### src/rtl/fork_join_sched_pkg.sv
// Shared types for the fork/join scheduler: join modes, FSM states, mode width.
package fork_join_pkg;

  localparam int MODE_W = 2;

  typedef enum logic [MODE_W-1:0] {
    JOIN_ALL      = 2'd0,
    JOIN_ANY      = 2'd1,
    JOIN_NONE     = 2'd2,
    JOIN_ANY_KILL = 2'd3
  } join_mode_t;

  typedef enum logic [1:0] {
    IDLE  = 2'd0,
    RUN   = 2'd1,
    POST  = 2'd2,
    DRAIN = 2'd3
  } fj_state_t;

endpackage

### src/rtl/fork_join_sched_if.sv
// Launch/status bundle of the fork/join scheduler; the scheduler takes the slave side.
interface fork_join_sched_if #(
  parameter int N_CH  = 3,
  parameter int CNT_W = 8,
  parameter int T_W   = 16
);
  import fork_join_pkg::*;

  logic                    start;
  logic [MODE_W-1:0]       mode;
  logic [N_CH*CNT_W-1:0]   ch_delay;
  logic [CNT_W-1:0]        post_delay;
  logic                    busy;
  logic [N_CH-1:0]         ch_active;
  logic [N_CH-1:0]         ch_done;
  logic                    joined;
  logic                    post_done;
  logic                    done;
  logic [T_W-1:0]          elapsed;

  modport master (
    output start, mode, ch_delay, post_delay,
    input  busy, ch_active, ch_done, joined, post_done, done, elapsed
  );

  modport slave (
    input  start, mode, ch_delay, post_delay,
    output busy, ch_active, ch_done, joined, post_done, done, elapsed
  );

endinterface

### src/rtl/fork_join_sched_countdown.sv
// Loadable countdown standing in for a delayed task body; done_pulse marks its last
// counting cycle, and a zero load counts as one cycle.
module fj_countdown #(
  parameter int CNT_W = 8
) (
  input  logic             clk,
  input  logic             rst_n,
  input  logic             load,
  input  logic [CNT_W-1:0] value,
  input  logic             kill,
  output logic             active,
  output logic             done_pulse
);

  logic [CNT_W-1:0] cnt;
  logic             act_q;
  logic             last;

  assign last       = act_q && (cnt == CNT_W'(1));
  assign active     = act_q;
  assign done_pulse = last;

  always_ff @(posedge clk or negedge rst_n) begin
    if (!rst_n) begin
      act_q <= 1'b0;
    end else if (load) begin
      act_q <= 1'b1;
    end else if (kill || last) begin
      act_q <= 1'b0;
    end
  end

  // Count value carries no reset; it is only observed through act_q.
  always_ff @(posedge clk) begin
    if (load) begin
      cnt <= (value == '0) ? CNT_W'(1) : value;
    end else if (act_q && !last) begin
      cnt <= cnt - CNT_W'(1);
    end
  end

endmodule

### src/rtl/fork_join_sched.sv
// Fork/join scheduler: forks N_CH countdown channels, joins per the latched mode,
// runs a post countdown, then drains remaining channels before signalling done.
module fork_join_sched
  import fork_join_pkg::*;
#(
  parameter int N_CH  = 3,
  parameter int CNT_W = 8,
  parameter int T_W   = 16
) (
  input  logic             clk,
  input  logic             rst_n,
  fork_join_sched_if.slave bus
);

  fj_state_t        state, state_nxt;
  join_mode_t       mode_q;
  logic [CNT_W-1:0] post_q;
  logic [T_W-1:0]   elapsed_q;
  logic [N_CH-1:0]  ch_act, ch_dn;
  logic             post_act, post_dn;
  logic             accept, all_clear, joined, done_c, kill;

  assign accept = (state == IDLE) && bus.start;
  // True when no channel will still be counting after this cycle.
  assign all_clear = &(~ch_act | ch_dn);

  for (genvar i = 0; i < N_CH; i++) begin : g_ch
    fj_countdown #(.CNT_W(CNT_W)) u_ch (
      .clk        (clk),
      .rst_n      (rst_n),
      .load       (accept),
      .value      (bus.ch_delay[i*CNT_W +: CNT_W]),
      .kill       (kill),
      .active     (ch_act[i]),
      .done_pulse (ch_dn[i])
    );
  end

  fj_countdown #(.CNT_W(CNT_W)) u_post (
    .clk        (clk),
    .rst_n      (rst_n),
    .load       (joined),
    .value      (post_q),
    .kill       (1'b0),
    .active     (post_act),
    .done_pulse (post_dn)
  );

  always_ff @(posedge clk or negedge rst_n) begin
    if (!rst_n) begin
      state <= IDLE;
    end else begin
      state <= state_nxt;
    end
  end

  always_comb begin
    state_nxt = state;
    case (state)
      IDLE:    if (accept) state_nxt = RUN;
      RUN:     if (joined) state_nxt = POST;
      POST:    if (post_dn) state_nxt = all_clear ? IDLE : DRAIN;
      DRAIN:   if (all_clear) state_nxt = IDLE;
      default: state_nxt = IDLE;
    endcase
  end

  always_comb begin
    joined = 1'b0;
    done_c = 1'b0;
    case (state)
      RUN: begin
        case (mode_q)
          JOIN_ALL:      joined = all_clear;
          JOIN_ANY:      joined = |ch_dn;
          JOIN_NONE:     joined = 1'b1;
          JOIN_ANY_KILL: joined = |ch_dn;
          default:       joined = 1'b0;
        endcase
      end
      POST:    done_c = post_dn && all_clear;
      DRAIN:   done_c = all_clear;
      default: begin
        joined = 1'b0;
        done_c = 1'b0;
      end
    endcase
  end

  assign kill = joined && (mode_q == JOIN_ANY_KILL);

  always_ff @(posedge clk or negedge rst_n) begin
    if (!rst_n) begin
      mode_q <= JOIN_ALL;
    end else if (accept) begin
      mode_q <= join_mode_t'(bus.mode);
    end
  end

  always_ff @(posedge clk) begin
    if (accept) begin
      post_q <= bus.post_delay;
    end
  end

  // The accept edge counts as the first elapsed cycle, so elapsed reads k at cycle T+k.
  always_ff @(posedge clk or negedge rst_n) begin
    if (!rst_n) begin
      elapsed_q <= '0;
    end else if (accept) begin
      elapsed_q <= T_W'(1);
    end else if ((state != IDLE) && !done_c && (elapsed_q != '1)) begin
      elapsed_q <= elapsed_q + T_W'(1);
    end
  end

  assign bus.busy      = (state != IDLE);
  assign bus.ch_active = ch_act;
  assign bus.ch_done   = ch_dn;
  assign bus.joined    = joined;
  assign bus.post_done = post_dn;
  assign bus.done      = done_c;
  assign bus.elapsed   = elapsed_q;

  logic unused_post_act;
  assign unused_post_act = post_act;

endmodule

### src/flat_wrapper.sv
// flat-port wrapper written by rule: the top's interface ports become plain ports
module fork_join_sched_flat import fork_join_pkg::*;
#(
  parameter int N_CH  = 3,
  parameter int CNT_W = 8,
  parameter int T_W   = 16
)
  (clk, rst_n, bus_start, bus_mode, bus_ch_delay, bus_post_delay, bus_busy, bus_ch_active, bus_ch_done, bus_joined, bus_post_done, bus_done, bus_elapsed);
  fork_join_sched_if #(.N_CH(N_CH), .CNT_W(CNT_W), .T_W(T_W)) bus_i ();
  input  logic clk;
  input  logic rst_n;
  input wire logic [$bits(bus_i.start)-1:0] bus_start;
  input wire logic [$bits(bus_i.mode)-1:0] bus_mode;
  input wire logic [$bits(bus_i.ch_delay)-1:0] bus_ch_delay;
  input wire logic [$bits(bus_i.post_delay)-1:0] bus_post_delay;
  output wire logic [$bits(bus_i.busy)-1:0] bus_busy;
  output wire logic [$bits(bus_i.ch_active)-1:0] bus_ch_active;
  output wire logic [$bits(bus_i.ch_done)-1:0] bus_ch_done;
  output wire logic [$bits(bus_i.joined)-1:0] bus_joined;
  output wire logic [$bits(bus_i.post_done)-1:0] bus_post_done;
  output wire logic [$bits(bus_i.done)-1:0] bus_done;
  output wire logic [$bits(bus_i.elapsed)-1:0] bus_elapsed;
  assign bus_i.start = bus_start;
  assign bus_i.mode = bus_mode;
  assign bus_i.ch_delay = bus_ch_delay;
  assign bus_i.post_delay = bus_post_delay;
  assign bus_busy = bus_i.busy;
  assign bus_ch_active = bus_i.ch_active;
  assign bus_ch_done = bus_i.ch_done;
  assign bus_joined = bus_i.joined;
  assign bus_post_done = bus_i.post_done;
  assign bus_done = bus_i.done;
  assign bus_elapsed = bus_i.elapsed;
  fork_join_sched #(.N_CH(N_CH), .CNT_W(CNT_W), .T_W(T_W)) u_core (.clk(clk), .rst_n(rst_n), .bus(bus_i));
endmodule
### config.mk
export PLATFORM = ihp-sg13g2
export DESIGN_NAME = fork_join_sched_flat
export DESIGN_NICKNAME = d
export VERILOG_FILES = /design/src/rtl/fork_join_sched_pkg.sv /design/src/rtl/fork_join_sched_if.sv /design/src/rtl/fork_join_sched_countdown.sv /design/src/rtl/fork_join_sched.sv /design/src/flat_wrapper.sv
export SDC_FILE = /design/constraint.sdc
export NUM_CORES = 1
export LEC_CHECK = 0
export BUFFER_PORTS_ARGS = -buffer_cell sg13g2_buf_2
export CELL_PAD_IN_SITES_DETAIL_PLACEMENT = 1
export CELL_PAD_IN_SITES_GLOBAL_PLACEMENT = 1
export CORE_AREA = 17 17 132 135
export CTS_CLUSTER_DIAMETER = 150
export DETAILED_ROUTE_END_ITERATION = 6
export DIE_AREA = 0 0 149 152
export PLACE_DENSITY_LB_ADDON = 0.1
export REMOVE_ABC_BUFFERS = 1
export SLEW_MARGIN = 40
export SYNTH_ARGS = -nofsm -noshare
export SYNTH_HDL_FRONTEND = slang
export SYNTH_SLANG_ARGS = --single-unit
### constraint.sdc
create_clock -name clk -period 2.87 [get_ports clk]
set_clock_uncertainty 0.15 [all_clocks]
set_input_delay 0.574 -clock clk [delete_from_list [all_inputs] [get_ports clk]]
set_output_delay 0.574 -clock clk [all_outputs]
set_load 0.02 [all_outputs]
==> results.sh, run 1 <==
export IMPL_status="finished, violations left"
export IMPL_violations="max-fanout violations"
export IMPL_synth_top_area_share_pct=50.9
export IMPL_reg2reg_to="u_core.bus.elapsed[9]"
export IMPL_cts_clk_slew_worst_paths_ps=30
export IMPL_worstSetupEndpoint="bus_joined"
export IMPL_synth_warnings=1
export IMPL_yosysTopAreaCell="dfrbpq_1"
export IMPL_ir_drop_uv=3470
export IMPL_antenna_found_initial=0
export IMPL_maxSlewViolCount=0
export IMPL_synth_yosys_seq_area_share_pct=50.9
export IMPL_synth_simple_area_share_pct=21.3
export IMPL_synth_seq_cells=64
export IMPL_min_period_ps=2280
export IMPL_wl_per_cell_um=24.0
export IMPL_setup_tns_final_ps=0
export IMPL_cts_max_path_buffers=2
export IMPL_netlist_area_um2=6160
export IMPL_clock_sinks=64
export IMPL_reg2reg_depth=8
export IMPL_drc=0
export IMPL_synth_mux_area_fraction_pct=6.18
export IMPL_whs_path_depth=2
export IMPL_drt_initial_drc_count=125
export IMPL_area_growth_syn_to_layout_pct=19.5
export IMPL_fanout_violations=1
export IMPL_finalWirelength_um=11600
export IMPL_core_area_um2=13000
export IMPL_setup_violations=0
export IMPL_io_buffers=62
export IMPL_grt_max_degree=17
export IMPL_drive_gt1_share_pct=16.7
export IMPL_n_tap_cell=0
export IMPL_cts_htree_levels=4
export IMPL_synthXorXnorAreaFrac_pct=4.95
export IMPL_timing_critical_path_fanout_max=4
export IMPL_power_density_nw_per_um2=250
export IMPL_critPathRequiredTime_ps=2150
export IMPL_ys_types=28
export IMPL_hold_viol_final=0
export IMPL_ctsResizeCount=0
export IMPL_whs_ps=151
export IMPL_synth_comb_area_leader="simple AND/OR/NAND/NOR gates"
export IMPL_start_util_pct=47.4
export IMPL_worstHoldPathType="flip-flop to flip-flop"
export IMPL_row_count=30
export IMPL_fin_nets=524
export IMPL_grt_pass1_wl_um=18800
export IMPL_min_period_over_period_pct=79.3
export IMPL_place_hpwl_um=9290
export IMPL_synth_area_leaders="dfrbpq_1, mux2_1, o21ai_1"
export IMPL_fmax_mhz=440
export IMPL_die_y_um=152
export IMPL_postRouteAntennaNets=0
export IMPL_hold_buffers=0
export IMPL_grt_use_total_pct=7.32
export IMPL_critical_path_startpoint="u_core.g_ch[0].u_ch.cnt[2]"
export IMPL_grt_pass1_vias=3001
export IMPL_die_area_um2=22600
export IMPL_num_antenna_cells=0
export IMPL_vias=2795
export IMPL_power_total_mw=1.84
export IMPL_routed_via_density=5.76
export IMPL_cp_start_kind="flip-flop"
export IMPL_clock_latency_ps=330
export IMPL_r2r_start="u_core.u_post.cnt[1]"
export IMPL_cts_tree="built"
export IMPL_io_pins=63
export IMPL_end_kind="output port"
export IMPL_synthFlopType="dfrbpq_1"
export IMPL_drtPass1Iterations=4
export IMPL_gp_congestion=0.502
export IMPL_max_slew_margin_rel_pct=85.5
export IMPL_die_w_um=149
export IMPL_globalRoute_totalOverflow=0
export IMPL_avgSynthCellArea_um2=16.8
export IMPL_cts_setup_buffers=0
export IMPL_synthesis_instances=367
export IMPL_rsz0062_at_grt="no"
export IMPL_critPathArrivalTime_ps=1550
export IMPL_crit_type="flip-flop to output port"
export IMPL_rrSetupSlack_ps=920
export IMPL_cap_violations=0
export IMPL_synth_compound_area_share_pct=11.9
export IMPL_cts_buffers=17
export IMPL_p_leak_nw=341
export IMPL_clock_tree_root_cell="buf_4"
export IMPL_tightest_slew_ps=363
==> metrics by stage <==
| step | cells | worst slack [ps] | cell area [um2] | util, % |
|---|---|---|---|---|
| after detailed placement | 468 | 915 | 6970 | 53.6 |
| after global routing | 485 | 405 | 7360 | 56.6 |
| final | 485 | 595 | 7360 | 56.6 |
| after global placement | 468 | 971 | 6970 | 53.6 |
| after floorplan | 387 | 1010 | 6270 | - |
| after CTS | 485 | 561 | 7360 | 56.6 |
==> worst max-delay path, cell delays in order, from the launching register on <==
cell and delay (ps):
dfrbpq_1 200, nor4_1 230, nand3_1 150, a22oi_1 160
nand2_1 130, a21o_1 170, inv_1 70, buf_2 110
==> registers in the layout, indices dropped and copies added (netlist names) <==
name	flops
u_core.mode_q	2
u_core.u_post.cnt	8
u_core.g_ch.u_ch.active	3
u_core.state	2
u_core.post_q	8
u_core.bus.elapsed	16
u_core.u_post.active	1
u_core.g_ch.u_ch.cnt	24
==> cell type report <==
cell class | count | area [um2]
fillers | 893 | 5650
flip-flops and latches | 64 | 3140
multi-input cells | 263 | 2730
repair buffers | 81 | 700
clock buffers | 17 | 392
tie cells | 40 | 290
inverters | 20 | 109
==> Yosys cell counts, drive strengths merged, types with 4 or more instances <==
master / instances
o21ai: 41
nand2b: 7
xnor2: 12
nand3: 12
nand4: 8
nor4: 8
a21o: 11
nand2: 46
and2: 7
a21oi: 13
a221oi: 5
nor2b: 15
inv: 20
mux2: 21
xor2: 9
buf: 19
dfrbpq: 64
nor2: 21
and4: 4
nor3: 15
==> layout by cell type (no fill, tap or decap) <==
cell      synthesis  routed
tiehi             1      40
a221oi_1          5       5
mux2_1           21      21
nor2b_1          15      15
nor4_1            6       6
a21o_1           11      11
buf_1            15      19
buf_4             3       1
and3_1            1       1
nor2_1           21      21
buf_8             1      16
xor2_1            9       9
nand4_1           8       8
or2_1             1       1
inv_1            20      20
nand2_1          46      46
buf_2             0      62
dfrbpq_1         64      64
a21oi_1          13      13
and2_1            7       7
nand3_1          12      12
or4_1             3       3
nor3_1           15      15
and4_1            4       4
o21ai_1          41      41
a22oi_1           3       3
nor4_2            2       2
nand2b_1          7       7
xnor2_1          12      12
==> routing by layer <==
metal	vias up	routed length [um]	global-route usage, %	part of all wire, %
Metal1	1515	-	-	-
Metal5	-	0	0	0
Metal2	1230	6580	18.7	57
Metal3	50	4730	11.0	41
Metal4	0	312	0.333	2.7
==> cell families after synthesis <==
kind of cell	count (synthesis)
AND/OR/NAND/NOR	148
AO/OA/AOI/OAI	73
flip-flops	64
buffers and inverters	39
XOR/XNOR	21
multiplexers	21
other	1
==> worst min-delay path by stage <==
stage | from | to | slack (ps)
floorplan | u_core.u_post.active | u_core.u_post.active | 140
global placement | u_core.bus.elapsed[11] | u_core.bus.elapsed[11] | 160
detailed placement | u_core.bus.elapsed[11] | u_core.bus.elapsed[11] | 140
CTS | u_core.bus.elapsed[11] | u_core.bus.elapsed[11] | 150
global route | u_core.bus.elapsed[11] | u_core.bus.elapsed[11] | 180
finish | u_core.bus.elapsed[11] | u_core.bus.elapsed[11] | 150
==> report_power, final <==
group / switching, mW / internal (mW) / total (mW)
Clock: 0.235 / 0.419 / 0.655
Sequential: 0 / 1.16 / 1.16
Combinational: 0.0181 / 0.0135 / 0.0317
Total: 0.253 / 1.59 / 1.84
Note: power is estimated with default switching activity, not from simulation.
==> inputs of run 2 (changes only) <==
--- a/config.mk
+++ b/config.mk
@@ -8,10 +8,10 @@
 export BUFFER_PORTS_ARGS = -buffer_cell sg13g2_buf_2
 export CELL_PAD_IN_SITES_DETAIL_PLACEMENT = 1
 export CELL_PAD_IN_SITES_GLOBAL_PLACEMENT = 1
-export CORE_AREA = 17 17 132 135
+export CORE_AREA = 17 17 136 139
 export CTS_CLUSTER_DIAMETER = 150
 export DETAILED_ROUTE_END_ITERATION = 6
-export DIE_AREA = 0 0 149 152
+export DIE_AREA = 0 0 153 156
 export PLACE_DENSITY_LB_ADDON = 0.1
 export REMOVE_ABC_BUFFERS = 1
 export SLEW_MARGIN = 40
==> constraint.sdc (replaced) <==
create_clock -name clk -period 2.1 [get_ports clk]
set_clock_uncertainty 0.15 [all_clocks]
set_input_delay 0.42 -clock clk [delete_from_list [all_inputs] [get_ports clk]]
set_output_delay 0.42 -clock clk [all_outputs]
set_load 0.02 [all_outputs]
==> run 2 against run 1 <==
  * The flow still finishes with violations (max-fanout violations)
  * Cell area grew 1.5%
  * Global-route usage shrank 0.35 points
  * Final cell count grew 1.9%
  * Sequential cell count is the same
  * Register-to-register slack lost 620 ps
  * Power grew 37%
  * Critical path depth is the same
  * Via count grew 0.50%
  * Sequential power grew 36%
  * Non-clock buffer count grew 9
==> results.sh, run 2 (same netlist as run 1, synthesis figures left out) <==
export IMPL_cts_tree="built"
export IMPL_setup_tns_final_ps=0
export IMPL_vias=2809
export IMPL_slowest_delay_ps=210
export IMPL_seqPwrFrac_pct=62.5
export IMPL_violations="max-fanout violations"
export IMPL_cts_max_path_buffers=2
export IMPL_cap_violations=0
export IMPL_place_hpwl_um=9100
export IMPL_holdPathEnd="u_core.g_ch[2].u_ch.cnt[5]"
export IMPL_rsz0062_at_grt="no"
export IMPL_crit_type="flip-flop to output port"
export IMPL_gp_congestion=0.491
export IMPL_rrSetupSlack_ps=300
export IMPL_slowest_stage="dfrbpq_1"
export IMPL_whs_path_depth=3
export IMPL_status="finished, violations left"
export IMPL_min_period_over_period_pct=93.9
export IMPL_core_area_um2=13900
export IMPL_wl_per_cell_um=23.4
export IMPL_timing_critical_path_fanout_max=4
export IMPL_r2r_start="u_core.g_ch[1].u_ch.cnt[1]"
export IMPL_row_count=31
export IMPL_power_internal_mw=2.17
export IMPL_layout_common_cells="buf_2, dfrbpq_1, nand2_1, o21ai_1, tiehi"
export IMPL_p_switching_mw=0.354
export IMPL_end_kind="output port"
export IMPL_hold_buffers=0
export IMPL_cts_buffers=17
export IMPL_drc=0
export IMPL_max_slew_margin_rel_pct=84.3
export IMPL_clock_tree_root_cell="buf_4"
export IMPL_tightest_slew_ps=393
export IMPL_num_antenna_cells=0
export IMPL_fmax_mhz=507
export IMPL_globalRoute_totalOverflow=0
export IMPL_cp_start_kind="flip-flop"
export IMPL_worstHoldPathType="input port to flip-flop"
export IMPL_cts_htree_levels=4
export IMPL_drt_initial_drc_count=86
export IMPL_die_area_um2=23900
export IMPL_min_period_ps=1970
export IMPL_setup_violations=0
export IMPL_power_density_nw_per_um2=338
export IMPL_cts_clk_slew_worst_paths_ps=30
export IMPL_io_buffers=62
export IMPL_hold_viol_final=0
export IMPL_die_y_um=156
export IMPL_fin_nets=533
export IMPL_clock_sinks=64
export IMPL_critPathRequiredTime_ps=1530
export IMPL_finalWirelength_um=11500
export IMPL_post_dp_cell_area_um2=6990
export IMPL_start_util_pct=44.4
export IMPL_top_register="u_core.g_ch.u_ch.cnt"
export IMPL_maxSlewViolCount=0
export IMPL_critPathArrivalTime_ps=1400
export IMPL_reg2reg_to="u_core.bus.elapsed[13]"
export IMPL_reg2reg_depth=8
export IMPL_n_tap_cell=0
export IMPL_area_growth_syn_to_layout_pct=21.3
export IMPL_drtPass1Iterations=4
export IMPL_antenna_found_initial=0
export IMPL_power_share_switching_pct=14.0
export IMPL_io_pins=63
export IMPL_largest_reg_flops=24
export IMPL_p_leak_nw=395
export IMPL_drive_gt1_share_pct=18.0
export IMPL_grt_pass1_vias=3071
export IMPL_grt_use_total_pct=6.97
export IMPL_routed_via_density=5.69
export IMPL_fanout_violations=1
export IMPL_postRouteAntennaNets=0
export IMPL_grt_max_degree=17
export IMPL_worstHoldStart="bus_ch_delay[21]"
export IMPL_finish_instance_area_um2=7470
export IMPL_die_w_um=153
export IMPL_ir_drop_uv=16500
export IMPL_path_cells="nor3_1 -> nand3_1 -> a22oi_1 -> nand2_2 -> a21o_1 -> inv_2 -> buf_8"
export IMPL_clock_power_share_pct=35.7
export IMPL_comb_power_share_pct=1.7
export IMPL_clock_latency_ps=330
export IMPL_grt_pass1_wl_um=19100
[run 2: worst max path at each step]
| stage | from | slack, ps | cells after the start | to |
|---|---|---|---|---|
| floorplan | bus_start | 400 | 2 | u_core.mode_q[1] |
| global placement | u_core.g_ch[0].u_ch.cnt[2] | 380 | 7 | bus_joined |
| detailed placement | u_core.g_ch[0].u_ch.cnt[2] | 340 | 7 | bus_joined |
| CTS | u_core.g_ch[2].u_ch.cnt[2] | 2 | 7 | bus_joined |
| global route | u_core.g_ch[1].u_ch.cnt[1] | 20 | 7 | bus_joined |
| finish | u_core.g_ch[2].u_ch.cnt[2] | 130 | 7 | bus_joined |
[run 2: routing by layer]
layer,wire [um],GRT usage (%),vias up
Metal1,-,-,1533
Metal2,6640,18.7,1255
Metal3,4830,10.3,21
Metal4,70,0,0
Metal5,0,0,-
[run 2: repair_timing]
action	CTS	global route
pin swaps	1	5
setup buffers	0	7
gates resized for setup	1	6
endpoints found under the setup margin	1	2
[run 2: layout make-up]
type	count	area [um2]
clock buffers	17	392
fillers	946	6420
inverters	20	111
multi-input cells	263	2760
flip-flops and latches	64	3140
tie cells	40	290
repair buffers	90	784
[run 2: through the flow]
step | util (%) | hold slack (ps) | std cells | power [mW] | worst slack, ps
2_1_floorplan | - | 145 | 387 | 1.60 | 399
3_3_place_gp | 50.3 | 145 | 470 | 1.63 | 376
3_5_place_dp | 50.3 | 150 | 470 | 1.64 | 337
4_1_cts | 53.2 | 89.6 | 487 | 2.54 | 2.35
5_1_grt | 53.8 | 82.0 | 494 | 2.61 | 17.5
6_report | 53.8 | 102 | 494 | 2.53 | 128
[run 2: power by group through the flow]
stage          clock [mW]  combinational (mW)  sequential, mW
3_3_place_gp            0              0.0414            1.59
5_1_grt             0.980              0.0487            1.58
6_report            0.903              0.0431            1.58
3_5_place_dp            0              0.0423            1.59
2_1_floorplan           0             0.00841            1.59
4_1_cts             0.923              0.0425            1.58
[run 2: worst max-delay path, delay by kind of cell (launching register included)]
kind | cells | cell delay, ps
flops | 1 | 210
simple gates | 3 | 420
buf+inv | 2 | 140
compound gates | 2 | 300
==> inputs of run 3 (changes only) <==
==> constraint.sdc (replaced) <==
create_clock -name clk -period 2 [get_ports clk]
set_clock_uncertainty 0.15 [all_clocks]
set_input_delay 0.4 -clock clk [delete_from_list [all_inputs] [get_ports clk]]
set_output_delay 0.4 -clock clk [all_outputs]
set_load 0.02 [all_outputs]
==> run 3 against run 2 <==
  * The run ends with max-fanout violations, negative setup slack unresolved
  * Global-route usage is 0.14 points higher
  * Worst hold slack worse by 18 ps
  * Non-clock buffer count is 23 higher
  * Sequential power is 5% higher
  * Power is 4.9% higher
  * Register-to-register slack worse by 270 ps
  * Wire length is 6.6% higher
  * Cell area is 2.4% higher
  * Sequential share of layout area is 0.92 points lower
  * Sequential cell count stayed put
  * Largest cell class unchanged
==> results.sh, run 3 (same netlist as run 1, synthesis figures left out) <==
export IMPL_fin_nets=556
export IMPL_drc=0
export IMPL_route_metal4_wl_um=31
export IMPL_end_kind="output port"
export IMPL_io_buffers=62
export IMPL_tightest_slew_ps=335
export IMPL_cts_htree_levels=4
export IMPL_cp_start_kind="flip-flop"
export IMPL_whs_path_depth=3
export IMPL_vias=2856
export IMPL_min_period_over_period_pct=101
export IMPL_rsz0062_at_grt="yes"
export IMPL_gp_congestion=0.490
export IMPL_postRouteAntennaNets=0
export IMPL_nFillCells=957
export IMPL_grt_pass1_vias=3070
export IMPL_crit_type="flip-flop to output port"
export IMPL_start_util_pct=44.4
export IMPL_metal2Wirelength_um=7420
export IMPL_fmax_mhz=495
export IMPL_drive_gt1_share_pct=18.2
export IMPL_die_y_um=156
export IMPL_globalRoute_totalOverflow=0
export IMPL_grt_pass1_wl_um=19300
export IMPL_grt_max_degree=17
export IMPL_routed_via_density=5.52
export IMPL_cts_max_path_buffers=2
export IMPL_layout_common_cells="buf_2, dfrbpq_1, buf_1, nand2_1, o21ai_1"
export IMPL_cts_clk_slew_worst_paths_ps=30
export IMPL_worst_path_buf_inv=3
export IMPL_fanout_violations=1
export IMPL_grt_use_total_pct=7.12
export IMPL_final_common_cell="buf_2"
export IMPL_critical_path_depth=8
export IMPL_hold_buffers=0
export IMPL_clock_sinks=64
export IMPL_drtPass1Iterations=4
export IMPL_cap_violations=0
export IMPL_setup_violations=1
export IMPL_clock_tree_root_cell="buf_4"
export IMPL_p_leak_nw=380
export IMPL_drt_initial_drc_count=100
export IMPL_timing_critical_path_fanout_max=4
export IMPL_min_period_ps=2020
export IMPL_wl_metal3_um=4850
export IMPL_die_w_um=153
export IMPL_ir_drop_uv=9020
export IMPL_antenna_found_initial=0
export IMPL_die_area_um2=23900
export IMPL_cts_tree="built"
export IMPL_cts_buffers=17
export IMPL_hold_viol_final=0
export IMPL_status="finished, violations left"
export IMPL_crit_family="simple AND/OR/NAND/NOR gates"
export IMPL_io_pins=63
export IMPL_place_hpwl_um=9340
export IMPL_row_count=31
export IMPL_critPathArrivalTime_ps=1470
export IMPL_slowest_stage="dfrbpq_2"
export IMPL_reg2reg_depth=20
export IMPL_slowest_delay_ps=200
export IMPL_path_cells="nor4_2 -> nand3_1 -> buf_1 -> a22oi_1 -> nand2_2 -> a21o_1 -> inv_2 -> buf_8"
export IMPL_top_register="u_core.g_ch.u_ch.cnt"
export IMPL_fin_cells=517
export IMPL_setup_slack_ps=-19.2
export IMPL_maxSlewViolCount=0
export IMPL_violations="max-fanout violations, negative setup slack"
export IMPL_dpl_cell_count=473
export IMPL_area_growth_syn_to_layout_pct=24.1
export IMPL_clock_latency_ps=330
export IMPL_dr_max_layer_used="Metal4"
export IMPL_setup_tns_final_ps=-19.2
export IMPL_core_area_um2=13900
export IMPL_worstHoldPathType="input port to flip-flop"
export IMPL_finalWirelength_um=12300
export IMPL_power_density_nw_per_um2=346
export IMPL_critPathRequiredTime_ps=1450
export IMPL_n_tap_cell=0
export IMPL_num_antenna_cells=0
export IMPL_wl_per_cell_um=23.8
export IMPL_max_slew_margin_rel_pct=86.6
export IMPL_largest_reg_flops=24
run 3: layout make-up:
class / count / area [um2] / area share, %
inverter: 20 / 111 / 1.45
sequential: 64 / 3140 / 41.1
clock buffer: 17 / 392 / 5.12
tie: 40 / 290 / 3.80
timing repair buffer: 113 / 956 / 12.5
multi-input combinational: 263 / 2760 / 36.1
run 3: path summary, 6_finish.rpt:
kind                                            startpoint  slack, ps                    endpoint
worst max register to register  u_core.g_ch[0].u_ch.cnt[1]         30  u_core.g_ch[0].u_ch.active
worst min-delay path                      bus_ch_delay[21]         80  u_core.g_ch[2].u_ch.cnt[5]
min in group asynchronous                            rst_n        140       u_core.bus.elapsed[4]
worst max-delay path            u_core.g_ch[0].u_ch.cnt[1]        -20                  bus_joined
worst min register to register      u_core.bus.elapsed[11]        150      u_core.bus.elapsed[11]
max in group asynchronous                            rst_n       1230        u_core.u_post.active
run 3: routing by layer:
metal / global-route usage (%) / up-vias
Metal5: 0 / -
Metal4: 0 / 0
Metal3: 10.3 / 4
Metal2: 19.4 / 1276
Metal1: - / 1576
run 3: power by group:
part	internal (mW)	switching, mW
Combinational	0.0194	0.0260
Clock	0.601	0.343
Sequential	1.66	0
Total	2.28	0.369
run 3: stage by stage:
step | power, mW | util, % | hold WS (ps) | worst slack, ps | cell area (um2)
finish | 2.65 | 55.1 | 84.6 | -19.2 | 7650
floorplan | 1.68 | - | 145 | 319 | 6270
global placement | 1.72 | 50.5 | 148 | 275 | 7010
global route | 2.73 | 55.1 | 51.9 | -149 | 7650
detailed placement | 1.72 | 50.5 | 153 | 239 | 7010
CTS | 2.67 | 54.7 | 68.9 | 1.39 | 7590
run 3: worst reg2reg max path, stage by stage (launching register included):
cell,delay (ps)
dfrbpq_2,200
nor4_2,180
nand3_1,140
buf_1,110
buf_1,70
buf_1,60
buf_1,60
buf_1,70
buf_1,60
buf_1,60
buf_1,70
buf_1,70
buf_1,60
buf_1,70
buf_1,70
buf_1,60
buf_2,70
buf_1,60
buf_1,60
nand2_1,40
a21oi_1,60
run 3: timing repair:
item	4_1_cts	5_1_grt
setup buffers	23	8
endpoints found under the setup margin	2	3
gates resized for setup	3	7
pin swaps	6	6
